--- src/rtl/score_display.sv ---
// score_display
//   Drives a 4-digit, active-low, multiplexed 7-segment display for a
//   two-player score game. Player 1's score is shown on the leftmost digit
//   and player 2's on the rightmost; the middle two digits stay blank.
//   When a winner is reported the winner's digit is forced to 5 and blinks
//   for HOLD_BLINKS phase toggles, then stays steady with match_over raised
//   until the finish code returns to "playing".
//
// Parameters
//   SCAN_DIV     clk cycles per digit-scan step
//   BLINK_DIV    clk cycles per blink-phase toggle
//   HOLD_BLINKS  blink-phase toggles before the banner goes steady
//
// Ports
//   clk             in   system clock, rising edge
//   total_reset     in   asynchronous active-low reset
//   current_score1  in   [3:0] player-1 score (asynchronous to clk)
//   current_score2  in   [3:0] player-2 score (asynchronous to clk)
//   finish          in   [1:0] 0 playing, 1 p1 won, 2 p2 won, 3 same as 0
//   seg             out  [6:0] segments gfedcba, active-low
//   an              out  [3:0] digit anodes, active-low, one-hot
//   winner_led      out  [1:0] bit0 p1 won, bit1 p2 won
//   match_over      out  high while the banner is steady
module score_display #(
  parameter int SCAN_DIV    = 50000,
  parameter int BLINK_DIV   = 12500000,
  parameter int HOLD_BLINKS = 6
) (
  input  logic       clk,
  input  logic       total_reset,
  input  logic [3:0] current_score1,
  input  logic [3:0] current_score2,
  input  logic [1:0] finish,
  output logic [6:0] seg,
  output logic [3:0] an,
  output logic [1:0] winner_led,
  output logic       match_over
);

  localparam int SW = (SCAN_DIV > 1) ? $clog2(SCAN_DIV) : 1;
  localparam int BW = (BLINK_DIV > 1) ? $clog2(BLINK_DIV) : 1;
  localparam int TW = $clog2(HOLD_BLINKS + 1);

  localparam logic [SW-1:0] SCAN_LAST  = SW'(SCAN_DIV - 1);
  localparam logic [BW-1:0] BLINK_LAST = BW'(BLINK_DIV - 1);
  localparam logic [TW-1:0] HOLD_LAST  = TW'(HOLD_BLINKS - 1);

  localparam logic [6:0] SEG_BLANK = 7'b1111111;

  typedef enum logic [1:0] {
    PLAY      = 2'd0,
    WIN_BLINK = 2'd1,
    WAIT_CLR  = 2'd2
  } state_t;

  state_t          state_q, state_d;
  logic [9:0]      sync1_q, sync2_q, sync3_q, acc_q;
  logic [3:0]      d1_q, d1_d, d2_q, d2_d;
  logic            winner_q, winner_d;
  logic [SW-1:0]   scanCnt_q, scanCnt_d;
  logic [1:0]      digitIdx_q, digitIdx_d;
  logic [BW-1:0]   blinkCnt_q, blinkCnt_d;
  logic            phase_q, phase_d;
  logic [TW-1:0]   toggles_q, toggles_d;
  logic [6:0]      seg_q, seg_d;
  logic [3:0]      an_q, an_d;
  logic [1:0]      led_q, led_d;
  logic            over_q, over_d;

  logic [1:0]      accFinish;
  logic [3:0]      accScore1, accScore2;
  logic            finWin;
  logic            winnerBlank;

  assign accFinish = acc_q[9:8];
  assign accScore1 = acc_q[7:4];
  assign accScore2 = acc_q[3:0];
  // Codes 0 and 3 both mean "playing"; only 1 and 2 report a winner.
  assign finWin    = (accFinish == 2'd1) || (accFinish == 2'd2);

  function automatic logic [6:0] decode(input logic [3:0] v);
    logic [6:0] s;
    case (v)
      4'd0:    s = 7'b1000000;
      4'd1:    s = 7'b1111001;
      4'd2:    s = 7'b0100100;
      4'd3:    s = 7'b0110000;
      4'd4:    s = 7'b0011001;
      4'd5:    s = 7'b0010010;
      4'd6:    s = 7'b0000010;
      4'd7:    s = 7'b1111000;
      4'd8:    s = 7'b0000000;
      4'd9:    s = 7'b0010000;
      default: s = 7'b0000110;
    endcase
    return s;
  endfunction

  // Input conditioning: two flops for metastability plus a third stage; a
  // sample is only accepted when stages 2 and 3 agree, which filters out
  // single-cycle glitches and skew between the ten input bits.
  always_ff @(posedge clk or negedge total_reset) begin
    if (!total_reset) begin
      sync1_q <= '0;
      sync2_q <= '0;
      sync3_q <= '0;
      acc_q   <= '0;
    end else begin
      sync1_q <= {finish, current_score1, current_score2};
      sync2_q <= sync1_q;
      sync3_q <= sync2_q;
      if (sync2_q == sync3_q) begin
        acc_q <= sync2_q;
      end
    end
  end

  always_ff @(posedge clk or negedge total_reset) begin
    if (!total_reset) begin
      state_q <= PLAY;
    end else begin
      state_q <= state_d;
    end
  end

  // Next-state logic. The winner is latched only when leaving PLAY, so a
  // 1<->2 swap during the banner never changes the reported winner.
  always_comb begin
    state_d    = state_q;
    d1_d       = d1_q;
    d2_d       = d2_q;
    winner_d   = winner_q;
    blinkCnt_d = blinkCnt_q;
    phase_d    = phase_q;
    toggles_d  = toggles_q;
    case (state_q)
      PLAY: begin
        blinkCnt_d = '0;
        phase_d    = 1'b0;
        toggles_d  = '0;
        if (finWin) begin
          state_d  = WIN_BLINK;
          winner_d = (accFinish == 2'd2);
          // The loser's digit keeps its last PLAY value.
          if (accFinish == 2'd2) begin
            d2_d = 4'd5;
          end else begin
            d1_d = 4'd5;
          end
        end else begin
          d1_d = accScore1;
          d2_d = accScore2;
        end
      end
      WIN_BLINK: begin
        if (!finWin) begin
          state_d    = PLAY;
          blinkCnt_d = '0;
          phase_d    = 1'b0;
          toggles_d  = '0;
        end else if (blinkCnt_q == BLINK_LAST) begin
          blinkCnt_d = '0;
          toggles_d  = toggles_q + 1'b1;
          if (toggles_q == HOLD_LAST) begin
            state_d = WAIT_CLR;
            phase_d = 1'b0;
          end else begin
            phase_d = ~phase_q;
          end
        end else begin
          blinkCnt_d = blinkCnt_q + 1'b1;
        end
      end
      WAIT_CLR: begin
        if (!finWin) begin
          state_d    = PLAY;
          blinkCnt_d = '0;
          phase_d    = 1'b0;
          toggles_d  = '0;
        end
      end
      default: begin
        state_d = PLAY;
      end
    endcase
  end

  // Digit scan runs in every state, independent of the FSM.
  always_comb begin
    scanCnt_d  = scanCnt_q + 1'b1;
    digitIdx_d = digitIdx_q;
    if (scanCnt_q == SCAN_LAST) begin
      scanCnt_d  = '0;
      digitIdx_d = digitIdx_q + 2'd1;
    end
  end

  // Output values are built from the next-state values so the registered
  // outputs always match the internal registers of the same cycle.
  always_comb begin
    winnerBlank = (state_d == WIN_BLINK) && phase_d;
    an_d        = 4'b1110;
    seg_d       = SEG_BLANK;
    case (digitIdx_d)
      2'd0: begin
        an_d  = 4'b1110;
        seg_d = (winnerBlank && winner_d) ? SEG_BLANK : decode(d2_d);
      end
      2'd1: an_d = 4'b1101;
      2'd2: an_d = 4'b1011;
      default: begin
        an_d  = 4'b0111;
        seg_d = (winnerBlank && !winner_d) ? SEG_BLANK : decode(d1_d);
      end
    endcase
    led_d  = (state_d == PLAY) ? 2'b00 : (winner_d ? 2'b10 : 2'b01);
    over_d = (state_d == WAIT_CLR);
  end

  always_ff @(posedge clk or negedge total_reset) begin
    if (!total_reset) begin
      d1_q       <= '0;
      d2_q       <= '0;
      winner_q   <= 1'b0;
      scanCnt_q  <= '0;
      digitIdx_q <= '0;
      blinkCnt_q <= '0;
      phase_q    <= 1'b0;
      toggles_q  <= '0;
      seg_q      <= 7'b1000000;
      an_q       <= 4'b1110;
      led_q      <= 2'b00;
      over_q     <= 1'b0;
    end else begin
      d1_q       <= d1_d;
      d2_q       <= d2_d;
      winner_q   <= winner_d;
      scanCnt_q  <= scanCnt_d;
      digitIdx_q <= digitIdx_d;
      blinkCnt_q <= blinkCnt_d;
      phase_q    <= phase_d;
      toggles_q  <= toggles_d;
      seg_q      <= seg_d;
      an_q       <= an_d;
      led_q      <= led_d;
      over_q     <= over_d;
    end
  end

  assign seg        = seg_q;
  assign an         = an_q;
  assign winner_led = led_q;
  assign match_over = over_q;

endmodule

--- config.mk ---
export PLATFORM = ihp-sg13g2
export DESIGN_NAME = score_display
export DESIGN_NICKNAME = d
export VERILOG_FILES = /design/src/rtl/score_display.sv
export SDC_FILE = /design/constraint.sdc
export NUM_CORES = 1
export LEC_CHECK = 0
export BUFFER_PORTS_ARGS = -buffer_cell sg13g2_buf_1
export CAP_MARGIN = 20
export CORE_ASPECT_RATIO = 0.8
export CORE_MARGIN = 18
export CORE_UTILIZATION = 25
export CTS_CLUSTER_SIZE = 8
export DETAILED_ROUTE_END_ITERATION = 10
export GPL_TIMING_DRIVEN = 0
export MAX_ROUTING_LAYER = Metal4
export PLACE_DENSITY = 0.44
export SYNTH_ARGS = -nofsm -noshare
export SYNTH_HDL_FRONTEND = slang
export SYNTH_SLANG_ARGS = --single-unit
export TNS_END_PERCENT = 20
--- constraint.sdc ---
create_clock -name clk -period 3.9 [get_ports clk]
set_input_delay 0.585 -clock clk [delete_from_list [all_inputs] [get_ports clk]]
set_output_delay 0.585 -clock clk [all_outputs]
set_load 0.01 [all_outputs]
==> out/metrics.yaml, run 1 <==
sta:
  max_slew_margin_pct: 80.3
  finalCriticalPeriod_ns: 1.93
  drv_fanout: 1
  final-hold-violation-count: 0
  finalSetupViolCount: 0
  final_max_slew_viol_count: 0
  rsz0062_at_grt: "false"
  fmax_mhz: 517
  fin_hold_ws_ns: 0.192
  worstMarginPinSlew_ns: 0.494
  skew_ns: 0.00341
  fin_crit_sh_pct: 49.6
  setup_tns_ns: 0
pwr:
  combPwrFrac_pct: 6.0
  powerDensity_nw_per_um2: 259
  switching_share_pct: 15.9
  peakVddDrop_v: 0.0112
  leakage_nw: 1680
  power_switching_w: 0.000428
  p_int_w: 0.00227
  pwr-share-seq_pct: 59.5
  pwr-share-clk_pct: 34.5
synth:
  yosys.area_share.simple_pct: 18.3
  syn_area_per_cell_um2: 18.4
  syn_area_um2: 9210
  synthMuxAreaShare_pct: 1.77
  syn_inst: 502
  synth_comb_area_leader: "simple AND/OR/NAND/NOR gates"
  synth_seq_cells: 110
  synth_warnings: 1
  synth-xor-area-share_pct: 5.83
  synth_compound_area_share_pct: 11.1
  seq_area_frac_synth_pct: 58.5
  synth_cell_types: 33
  ys.flop_type: "dfrbpq_1"
  synth_nets: 514
final_layout:
  syn_to_final_growth_pct: 13.1
  stdcell_count: 582
  fin_nets: 594
  insertedDiodeCount: 0
  fillers: 2411
  drive_above_1_share_pct: 5.33
setup_path:
  cp-start-kind: "flop"
  setup.worst_path.class: "reg -> reg"
  max_stage_delay_ns: 0.32
  crit_top_cell: "buf_1"
  critPathTopFamily: "buffers and inverters"
  crit_slowest_cell: "nor3_1"
  end_kind: "flop"
  required_ns: 4.06
  crit_fanout: 8
  path_buf_inv: 5
  arrival_ns: 2.10
  cp_cell_sequence: "buf_2, buf_1, inv_1, nor3_1, a221oi_1, buf_1, buf_1, xnor2_1, mux2_1, or2_1, o21ai_1"
floorplan:
  boundaryPins: 26
  well_tap_count: 0
  dieArea_um2: 52000
  coreArea_um2: 36400
  initial_core_util_pct: 25.3
  die_h_um: 208
  rows: 45
  fp.dieW_um: 251
placement:
  gp_congestion: 0.580
  dp.cells: 563
  portBuffers: 25
  hpwlAfterDp_mm: 11.9
clock_network:
  worstSkewPairLatency_ns: 0.30
  clkSinkCount: 110
  htreeDepth: 4
  cts_buffers: 17
  cts_resized: 0
  post-cts-setup-buffers: 0
  cts_tree: "built"
  path_clk_slew_ns: 0.03
  clk_path_buf_depth: 2
  ctsRootBufferMaster: "buf_8"
  cts_hold_buf: 0
global_route:
  grt_pass1_wl_mm: 25.6
  antenna_found_initial: 0
  grt_pass1_vias: 3856
  grt_max_degree: 17
  grt_overflow: 0
  grt_use_total_pct: 5.93
outcome:
  run_status: "finished, violations left"
  violations: "fanout limit"
drt:
  vias: 3671
  vias_per_cell: 6.31
  drc_errors: 0
  wirelength_mm: 15.8
  drt_iter0_drc: 111
  first_pass_iters: 4
  ant_nets: 0
  wl_per_cell_um: 27.2
run:
  cap_violations: 0
hold_path:
  min_path_type: "reg -> reg"
## per-layer routing
layer   share of wire (%)  wire, um  GRT usage [%]  vias up
Metal1                  -         -              -     1961
Metal2                 49      7820           9.80     1677
Metal3                 50      7860           7.54       33
Metal4               0.81       128              0        0
Metal5                  0         0              -        -
## cells in the mapped netlist (2+ instances only)
library cell / count / share of area (%)
or4_1: 2 / 0.32
nor4_2: 4 / 0.95
a221oi_1: 7 / 1.1
nor2b_1: 13 / 1.3
mux2_1: 9 / 1.8
or3_1: 2 / 0.28
nand2b_1: 11 / 1.1
nor3_1: 8 / 0.79
buf_2: 4 / 0.39
nand3b_1: 2 / 0.28
and2_1: 12 / 1.2
nor4_1: 4 / 0.47
a22oi_1: 13 / 1.5
or2_1: 8 / 0.79
xor2_1: 15 / 2.4
a21oi_1: 20 / 2.0
and3_1: 5 / 0.69
dfrbpq_1: 110 / 59
buf_4: 2 / 0.32
nor2_1: 33 / 2.6
xnor2_1: 22 / 3.5
and4_1: 3 / 0.47
buf_1: 23 / 1.8
inv_1: 28 / 1.7
o21ai_1: 58 / 5.7
nand4_1: 11 / 1.3
a21o_1: 6 / 0.83
nand2_1: 40 / 3.2
nand3_1: 23 / 2.3
## cell families (layout without fill, tap and decap cells)
group,after synthesis,after routing
AOI/OAI and AO/OA,104,104
xor gates and xnor gates,37,37
buffers and inverters,58,138
DFF,110,110
muxes,9,9
and+or+nand+nor,184,184
## power by group through the flow
stage	Clock (W)	Sequential, W	Combinational, W
floorplan	0	0.00162	0.0000959
global placement	0	0.00163	0.000153
detailed placement	0	0.00162	0.000163
CTS	0.000951	0.00161	0.000165
global route	0.000997	0.00161	0.000184
finish	0.000932	0.00160	0.000162
## registers in the layout, indices dropped and copies added (netlist names), 2 cells and up
name and cells:
acc_q 10, digitIdx_q 2, toggles_q 3, d1_q 4, blinkCnt_q 24, an 4, scanCnt_q 16, sync2_q 10
sync1_q 10, seg 7, d2_q 4, sync3_q 10, winner_led 2
## final cells by class
type	count	area, um2	share of cell area [%]
buffer	30	256	2.46
sequential	110	5390	51.7
timing repair buffer	61	443	4.25
inverter	28	152	1.46
clock buffer	17	749	7.20
clock inverter	2	10.9	0.105
multi-input combinational	334	3410	32.8
## metrics by stage
stage	instance area [um2]	total power, W	util [%]	worst slack, ns
3_3_place_gp	9390	0.00178	25.8	0.364
2_1_floorplan	9210	0.00171	-	2.36
3_5_place_dp	9650	0.00178	26.5	1.95
5_1_grt	10400	0.00279	28.6	1.75
4_1_cts	10400	0.00272	28.6	1.95
6_report	10400	0.00270	28.6	1.97
## placed cells by master, fill, tap and decap left out, types with 2 or more instances in the layout
| cell type | n |
|---|---|
| a21o_1 | 6 |
| nand2b_1 | 11 |
| nand3_1 | 23 |
| and3_1 | 5 |
| or2_1 | 8 |
| and4_1 | 3 |
| inv_1 | 30 |
| nor2_1 | 33 |
| or4_1 | 2 |
| nand2_1 | 40 |
| nand3b_1 | 2 |
| nor3_1 | 8 |
| xor2_1 | 15 |
| nor2b_1 | 13 |
| buf_8 | 2 |
| or3_1 | 2 |
| nor4_1 | 4 |
| mux2_1 | 9 |
| buf_2 | 4 |
| buf_4 | 2 |
| buf_16 | 16 |
| dfrbpq_1 | 110 |
| nor4_2 | 4 |
| and2_1 | 12 |
| nand4_1 | 11 |
| a221oi_1 | 7 |
| a21oi_1 | 20 |
| a22oi_1 | 13 |
| xnor2_1 | 22 |
| o21ai_1 | 58 |
| buf_1 | 84 |
## path summary, 6_finish.rpt
kind / from / end / slack [ns] / cells past startpoint
hold / removal: sync1_q[3]$_DFF_PN0_ / sync2_q[3]$_DFF_PN0_ / 0.19 / 0
max in group asynchronous: total_reset / scanCnt_q[8]$_DFF_PN0_ / 2.51 / 5
min in group asynchronous: total_reset / seg[5]$_DFF_PN0_ / 0.79 / 3
hold reg to reg: sync1_q[3]$_DFF_PN0_ / sync2_q[3]$_DFF_PN0_ / 0.19 / 0
setup reg to reg: acc_q[9]$_DFFE_PN0P_ / seg[3]$_DFF_PN0_ / 1.97 / 11
setup / recovery: acc_q[9]$_DFFE_PN0P_ / seg[3]$_DFF_PN0_ / 1.97 / 11
Power figures use the tool's default switching activity.
==> run 2: changes to the inputs <==
Clock period 3.9 ns to 1.9 ns, I/O delays scaled along.
==> out/metrics.yaml, run 2 (synthesis results as in run 1) <==
outcome:
  run_status: "finished, violations left"
  violations: "fanout limit"
global_route:
  grt_max_degree: 17  # unchanged
  grt_overflow: 0  # unchanged
  grt_use_total_pct: 5.94  # +0.0077 points
  antenna_found_initial: 0  # unchanged
  grt_pass1_wl_mm: 25.6  # +0.11%
  grt_pass1_vias: 3863  # +0.18%
hold_path:
  min_to: "sync1_q[9]$_DFF_PN0_"
  hold_depth: 1  # +1
  hp-start: "finish[1]"
  min_path_type: "in -> reg"
floorplan:
  initial_core_util_pct: 25.3  # unchanged
  fp.dieW_um: 251  # unchanged
  die_h_um: 208  # unchanged
  coreArea_um2: 36400  # unchanged
  rows: 45  # unchanged
  well_tap_count: 0  # unchanged
  dieArea_um2: 52000  # unchanged
  boundaryPins: 26  # unchanged
final_layout:
  drive_above_1_share_pct: 7.13  # +1.8 points
  stdcell_count: 589  # +1.2%
  fillers: 2408  # -0.12%
  fin_nets: 601  # +1.2%
  final_cell_mix: "dfrbpq_1, buf_1, o21ai_1"
  reg_top3: "blinkCnt_q x24, scanCnt_q x16"
  final_util_pct: 28.8  # +0.25 points
  insertedDiodeCount: 0  # unchanged
  largest_reg_flops: 24  # unchanged
  stdcell_area_um2: 10500  # +0.87%
  multiInputGateArea_um2: 3440  # +0.80%
  syn_to_final_growth_pct: 14.0
  max_flop_register: "blinkCnt_q"
  final_common_cell: "dfrbpq_1"
  layout.area.seq_um2: 5390  # unchanged
placement:
  dpl_cell_area_um2: 9650  # unchanged
  hpwlAfterDp_mm: 11.9  # unchanged
  gp_congestion: 0.580  # unchanged
  portBuffers: 25  # unchanged
  dp.cells: 563  # unchanged
sta:
  finalSetupViolCount: 0  # unchanged
  fin_crit_sh_pct: 90.2  # +41 points
  final_max_slew_viol_count: 0  # unchanged
  max_slew_margin_pct: 80.2  # -0.10 points
  final-hold-violation-count: 0  # unchanged
  worstMarginPinSlew_ns: 0.497  # +0.00259 ns
  skew_ns: 0.00342  # +0.0000101 ns
  drv_fanout: 1  # unchanged
  rsz0062_at_grt: "false"
  fmax_mhz: 584  # +13%
  fin_hold_ws_ns: 0.0649  # -0.127 ns
  finalCriticalPeriod_ns: 1.71  # -0.221 ns
drt:
  vias_per_cell: 6.30  # -0.17%
  ant_nets: 0  # unchanged
  metal4_length_um: 159  # +24%
  vias: 3709  # +1.0%
  wl_metal2_mm: 7.84  # +0.27%
  metal3WireLength_mm: 7.88  # +0.18%
  first_pass_iters: 4  # unchanged
  wirelength_mm: 15.9  # +0.41%
  drc_errors: 0  # unchanged
  wl_per_cell_um: 27.0  # -0.78%
  drt_iter0_drc: 109  # -1.8%
setup_path:
  r2r-start: "acc_q[9]$_DFFE_PN0P_"
  setup.worst_path.class: "reg -> reg"
  r2r_slack_ns: 0.19  # -1.78 ns
  end_kind: "flop"
  r2r_end: "blinkCnt_q[8]$_DFFE_PN0P_"
  crit_fanout: 8  # unchanged
  arrival_ns: 1.89  # -0.21 ns
  r2r.worst_path.cells: 11  # unchanged
  cp-start-kind: "flop"
  required_ns: 2.08  # -1.98 ns
clock_network:
  cts_hold_buf: 0  # unchanged
  ctsRootBufferMaster: "buf_8"
  clk_path_buf_depth: 2  # unchanged
  clkSinkCount: 110  # unchanged
  htreeDepth: 4  # unchanged
  worstSkewPairLatency_ns: 0.30  # about the same
  cts_buffers: 17  # unchanged
  cts_tree: "built"
  path_clk_slew_ns: 0.03  # about the same
pwr:
  peakVddDrop_v: 0.00646  # -42%
  leakage_nw: 1670  # -0.28%
  powerDensity_nw_per_um2: 528  # +100%
run:
  cap_violations: 0  # unchanged
-- run 2: layout make-up --
| cell class | instances | share of cell area, % |
|---|---|---|
| plain buffers | 30 | 2.44 |
| multi-input cells | 334 | 32.8 |
| flip-flops and latches | 110 | 51.3 |
| clock buffers | 17 | 7.13 |
| repair buffers | 68 | 4.80 |
| inverters | 28 | 1.47 |
| clock inverters | 2 | 0.104 |
-- run 2: metrics by stage --
step	setup slack, ns	total power [W]	TNS, ns
6_report	0.187	0.00554	0
5_1_grt	0.0216	0.00573	0
4_1_cts	0.0109	0.00559	0
3_5_place_dp	-0.0483	0.00366	-0.108
3_3_place_gp	-1.34	0.00366	-142.35
2_1_floorplan	0.363	0.00352	0
-- run 2: worst max-delay path by stage --
| stage | slack, ns | startpoint | to | cells past startpoint |
|---|---|---|---|---|
| after floorplan | 0.36 | blinkCnt_q[5]$_DFFE_PN0P_ | seg[2]$_DFF_PN0_ | 8 |
| after global placement | -1.34 | total_reset | blinkCnt_q[13]$_DFFE_PN0P_ | 1 |
| after detailed placement | -0.05 | blinkCnt_q[5]$_DFFE_PN0P_ | seg[2]$_DFF_PN0_ | 8 |
| after CTS | 0.01 | acc_q[8]$_DFFE_PN0P_ | blinkCnt_q[8]$_DFFE_PN0P_ | 11 |
| after global routing | 0.02 | acc_q[9]$_DFFE_PN0P_ | seg[3]$_DFF_PN0_ | 11 |
| final | 0.19 | acc_q[9]$_DFFE_PN0P_ | blinkCnt_q[8]$_DFFE_PN0P_ | 11 |
-- run 2: what timing repair did --
item | 4_1_cts | 5_1_grt
setup endpoints to repair | 4 | 24
resized for setup | 2 | 7
pin swaps | 0 | 3
setup buffers | 0 | 7
-- run 2: per-layer routing --
layer,up-vias,global-route usage (%),share of wire (%)
Metal4,0,0,1.0
Metal5,-,-,0
Metal2,1696,9.83,49
Metal1,1973,-,-
Metal3,40,7.54,50
-- run 2: power by group --
group / switching (W) / internal, W
Clock: 0.000648 / 0.00126
Sequential: 0.0000360 / 0.00326
Combinational: 0.000199 / 0.000137
-- run 2: critical path: stages, from the launching register on --
cell and delay [ns]:
dfrbpq_1 0.18, buf_2 0.08, buf_1 0.18, xor2_1 0.15, nand2_1 0.06, buf_1 0.12, buf_2 0.17, buf_1 0.15
buf_1 0.22, a21oi_1 0.09, o21ai_1 0.13, o21ai_1 0.06
==> run 3: changes to the inputs <==
Settings changed: ABC_AREA set to 1.
==> out/metrics.yaml, run 3 <==
global_route:
  antenna_found_initial: 0  # unchanged
  grt_max_degree: 17  # unchanged
  grt_pass1_vias: 3561  # -7.8%
  grt_use_total_pct: 5.27  # -0.67 points
  grt_overflow: 0  # unchanged
  grt_pass1_wl_mm: 21.3  # -17%
sta:
  worstMarginPinSlew_ns: 0.358  # -0.139 ns
  finalSetupViolCount: 0  # unchanged
  final-hold-violation-count: 0  # unchanged
  setup_tns_ns: 0  # unchanged
  finalCriticalPeriod_ns: 1.67  # -0.0431 ns
  final_max_slew_viol_count: 0  # unchanged
  drv_fanout: 1  # unchanged
  max_slew_margin_pct: 85.7  # +5.6 points
  rsz0062_at_grt: "true"
  fin_crit_sh_pct: 87.9  # -2.3 points
  skew_ns: 0.00724  # +0.00382 ns
  fmax_mhz: 599  # +2.6%
clock_network:
  ctsRootBufferMaster: "buf_8"
  cts_buffers: 17  # unchanged
  clkSinkCount: 110  # unchanged
  cts_tree: "built"
  path_clk_slew_ns: 0.03  # about the same
  cts_resized: 0  # -2
  clk_path_buf_depth: 2  # unchanged
  htreeDepth: 4  # unchanged
  worstSkewPairLatency_ns: 0.30  # about the same
synth:
  synth_top_area_cell: "dfrbpq_1"
  seq_area_frac_synth_pct: 63.3  # +4.8 points
  synth_area_leaders: "dfrbpq_1, nor2_1, inv_1, nand2_1, nor3_1"
  synth_cell_types: 26  # -21%
  syn_area_per_cell_um2: 18.0  # -2.1%
  synth_nets: 486  # -5.4%
  yosys-top-cells-count: "dfrbpq_1, inv_1, nor2_1, nand2_1, nor3_1"
  synth_most_common_cell: "dfrbpq_1"
  synth_seq_cells: 110  # unchanged
  syn_inst: 474  # -5.6%
  ys.flop_type: "dfrbpq_1"
  synth_warnings: 1  # unchanged
  synth_top_area_share_pct: 63.3  # +4.8 points
  syn_area_um2: 8520  # -7.5%
setup_path:
  end_kind: "flop"
  r2r_end: "blinkCnt_q[12]$_DFFE_PN0P_"
  crit_top_cell: "nand2_1"
  path_buf_inv: 0  # -6
  cp-start-kind: "flop"
  path_depth: 12  # +1
  r2r-start: "blinkCnt_q[0]$_DFFE_PN0P_"
  cp-startpoint: "blinkCnt_q[0]$_DFFE_PN0P_"
  r2r.worst_path.cells: 12  # +1
  crit_fanout: 5  # -3
  required_ns: 2.06  # -0.02 ns
  critPathTopFamily: "simple AND/OR/NAND/NOR gates"
  max_stage_delay_ns: 0.21  # about the same
  crit_slowest_cell: "dfrbpq_1"
  r2r_slack_ns: 0.23  # +0.04 ns
  cp_cell_sequence: "nand2_2, nor2_2, nand3_1, nor2_1, nand2_1, nor2_1, nand2_1, nor2_2, nand2_1, nor2b_2, nand2_1, a221oi_1"
  arrival_ns: 1.83  # -0.06 ns
  setup.worst_path.class: "reg -> reg"
outcome:
  violations: "fanout limit"
  run_status: "finished, violations left"
floorplan:
  well_tap_count: 0  # unchanged
  fp.dieW_um: 242  # -3.3%
  rows: 43  # -4.4%
  die_h_um: 201  # -3.2%
  initial_core_util_pct: 25.4  # +0.15 points
  coreArea_um2: 33500  # -8.1%
  boundaryPins: 26  # unchanged
  dieArea_um2: 48700  # -6.4%
run:
  cap_violations: 0  # unchanged
final_layout:
  largest_reg_flops: 24  # unchanged
  drive_above_1_share_pct: 6.80  # -0.33 points
  final_common_cell: "dfrbpq_1"
  final_util_pct: 28.8  # about the same
  max_flop_register: "blinkCnt_q"
  insertedDiodeCount: 0  # unchanged
  reg_top3: "blinkCnt_q x24, scanCnt_q x16"
  syn_to_final_growth_pct: 13.3
  final_cell_mix: "dfrbpq_1, inv_1, nor2_1, buf_1, nand2_1"
  fin_nets: 556  # -7.5%
  stdcell_area_um2: 9650  # -8.2%
drt:
  wirelength_mm: 12.8  # -19%
  first_pass_iters: 4  # unchanged
  drc_errors: 0  # unchanged
  drt_iter0_drc: 135  # +24%
  wl_per_cell_um: 23.6  # -13%
  vias: 3241  # -13%
  vias_per_cell: 5.96  # -5.4%
  ant_nets: 0  # unchanged
placement:
  hpwlAfterDp_mm: 9.83  # -17%
  portBuffers: 25  # unchanged
  dpl_cell_area_um2: 8870  # -8.1%
  gp_congestion: 0.567  # -2.3%
hold_path:
  hold_depth: 1  # unchanged
  hp-start: "current_score1[1]"
  min_to: "sync1_q[5]$_DFF_PN0_"
  min_path_type: "in -> reg"
pwr:
  peakVddDrop_v: 0.00923  # +43%
  leakage_nw: 1530  # -8.2%
  powerDensity_nw_per_um2: 586  # +11%
## run 3: changes by cell type after synthesis, moves of 9 or more
cell | before | now
o21ai_1 | 58 | 25
xnor2_1 | 22 | 11
nor3_1 | 8 | 27
and2_1 | 12 | 3
inv_1 | 28 | 66
nor2_1 | 33 | 55
buf_1 | 23 | 5
xor2_1 | 15 | 6
## run 3: through the flow
step	hold slack, ns	power, W	instances	setup WS (ns)
detailed placement	0.184	0.00378	523	0.155
CTS	0.0363	0.00571	542	0.150
global placement	0.185	0.00378	499	-1.30
finish	0.0638	0.00565	544	0.230
global route	0.0232	0.00585	544	-0.000922
floorplan	0.184	0.00363	474	0.466
## run 3: worst reg2reg max path, stage delays in order, from the launching register on
cell	delay, ns
dfrbpq_1	0.21
nand2_2	0.08
nor2_2	0.07
nand3_1	0.18
nor2_1	0.13
nand2_1	0.12
nor2_1	0.14
nand2_1	0.11
nor2_2	0.09
nand2_1	0.09
nor2b_2	0.11
nand2_1	0.09
a221oi_1	0.12
## run 3: how the worst max path moves through the flow
stage | endpoint | slack [ns]
final | blinkCnt_q[12]$_DFFE_PN0P_ | 0.23
after global routing | blinkCnt_q[12]$_DFFE_PN0P_ | -0.0009
after CTS | seg[6]$_DFF_PN1_ | 0.15
after detailed placement | seg[6]$_DFF_PN1_ | 0.15
after global placement | blinkCnt_q[16]$_DFFE_PN0P_ | -1.30
after floorplan | scanCnt_q[15]$_DFF_PN0_ | 0.47
## run 3: logic make-up after synthesis
group / after synthesis / share of synthesized area (%)
simple gates: 209 / 21.1
flops: 110 / 63.3
buf+inv: 72 / 4.73
compound gates: 60 / 6.71
xor+xnor: 17 / 2.90
mux: 6 / 1.28
## run 3: cell type report
type | count | area, um2
fillers | 2220 | 23800
clock buffers | 17 | 749
repair buffers | 51 | 372
flip-flops and latches | 110 | 5390
clock inverters | 2 | 10.9
inverters | 67 | 367
multi-input cells | 292 | 2730
plain buffers | 5 | 36.3
## run 3: report_power, final
group | switching (W) | internal [W] | total (W)
combinational | 0.000250 | 0.000149 | 0.000399
sequential | 0.0000326 | 0.00331 | 0.00334
clock | 0.000646 | 0.00126 | 0.00191
## run 3: metal layers
layer / vias to the layer above / GRT usage (%) / routed length [um]
Metal1: 1766 / - / -
Metal2: 1444 / 8.73 / 6710
Metal3: 31 / 6.68 / 6000
Metal4: 0 / 0 / 107
Metal5: - / - / 0
## run 3: what timing repair did
item                       CTS  global route
setup buffers                0             2
setup endpoints to repair    0             2
hold buffers                 0             0
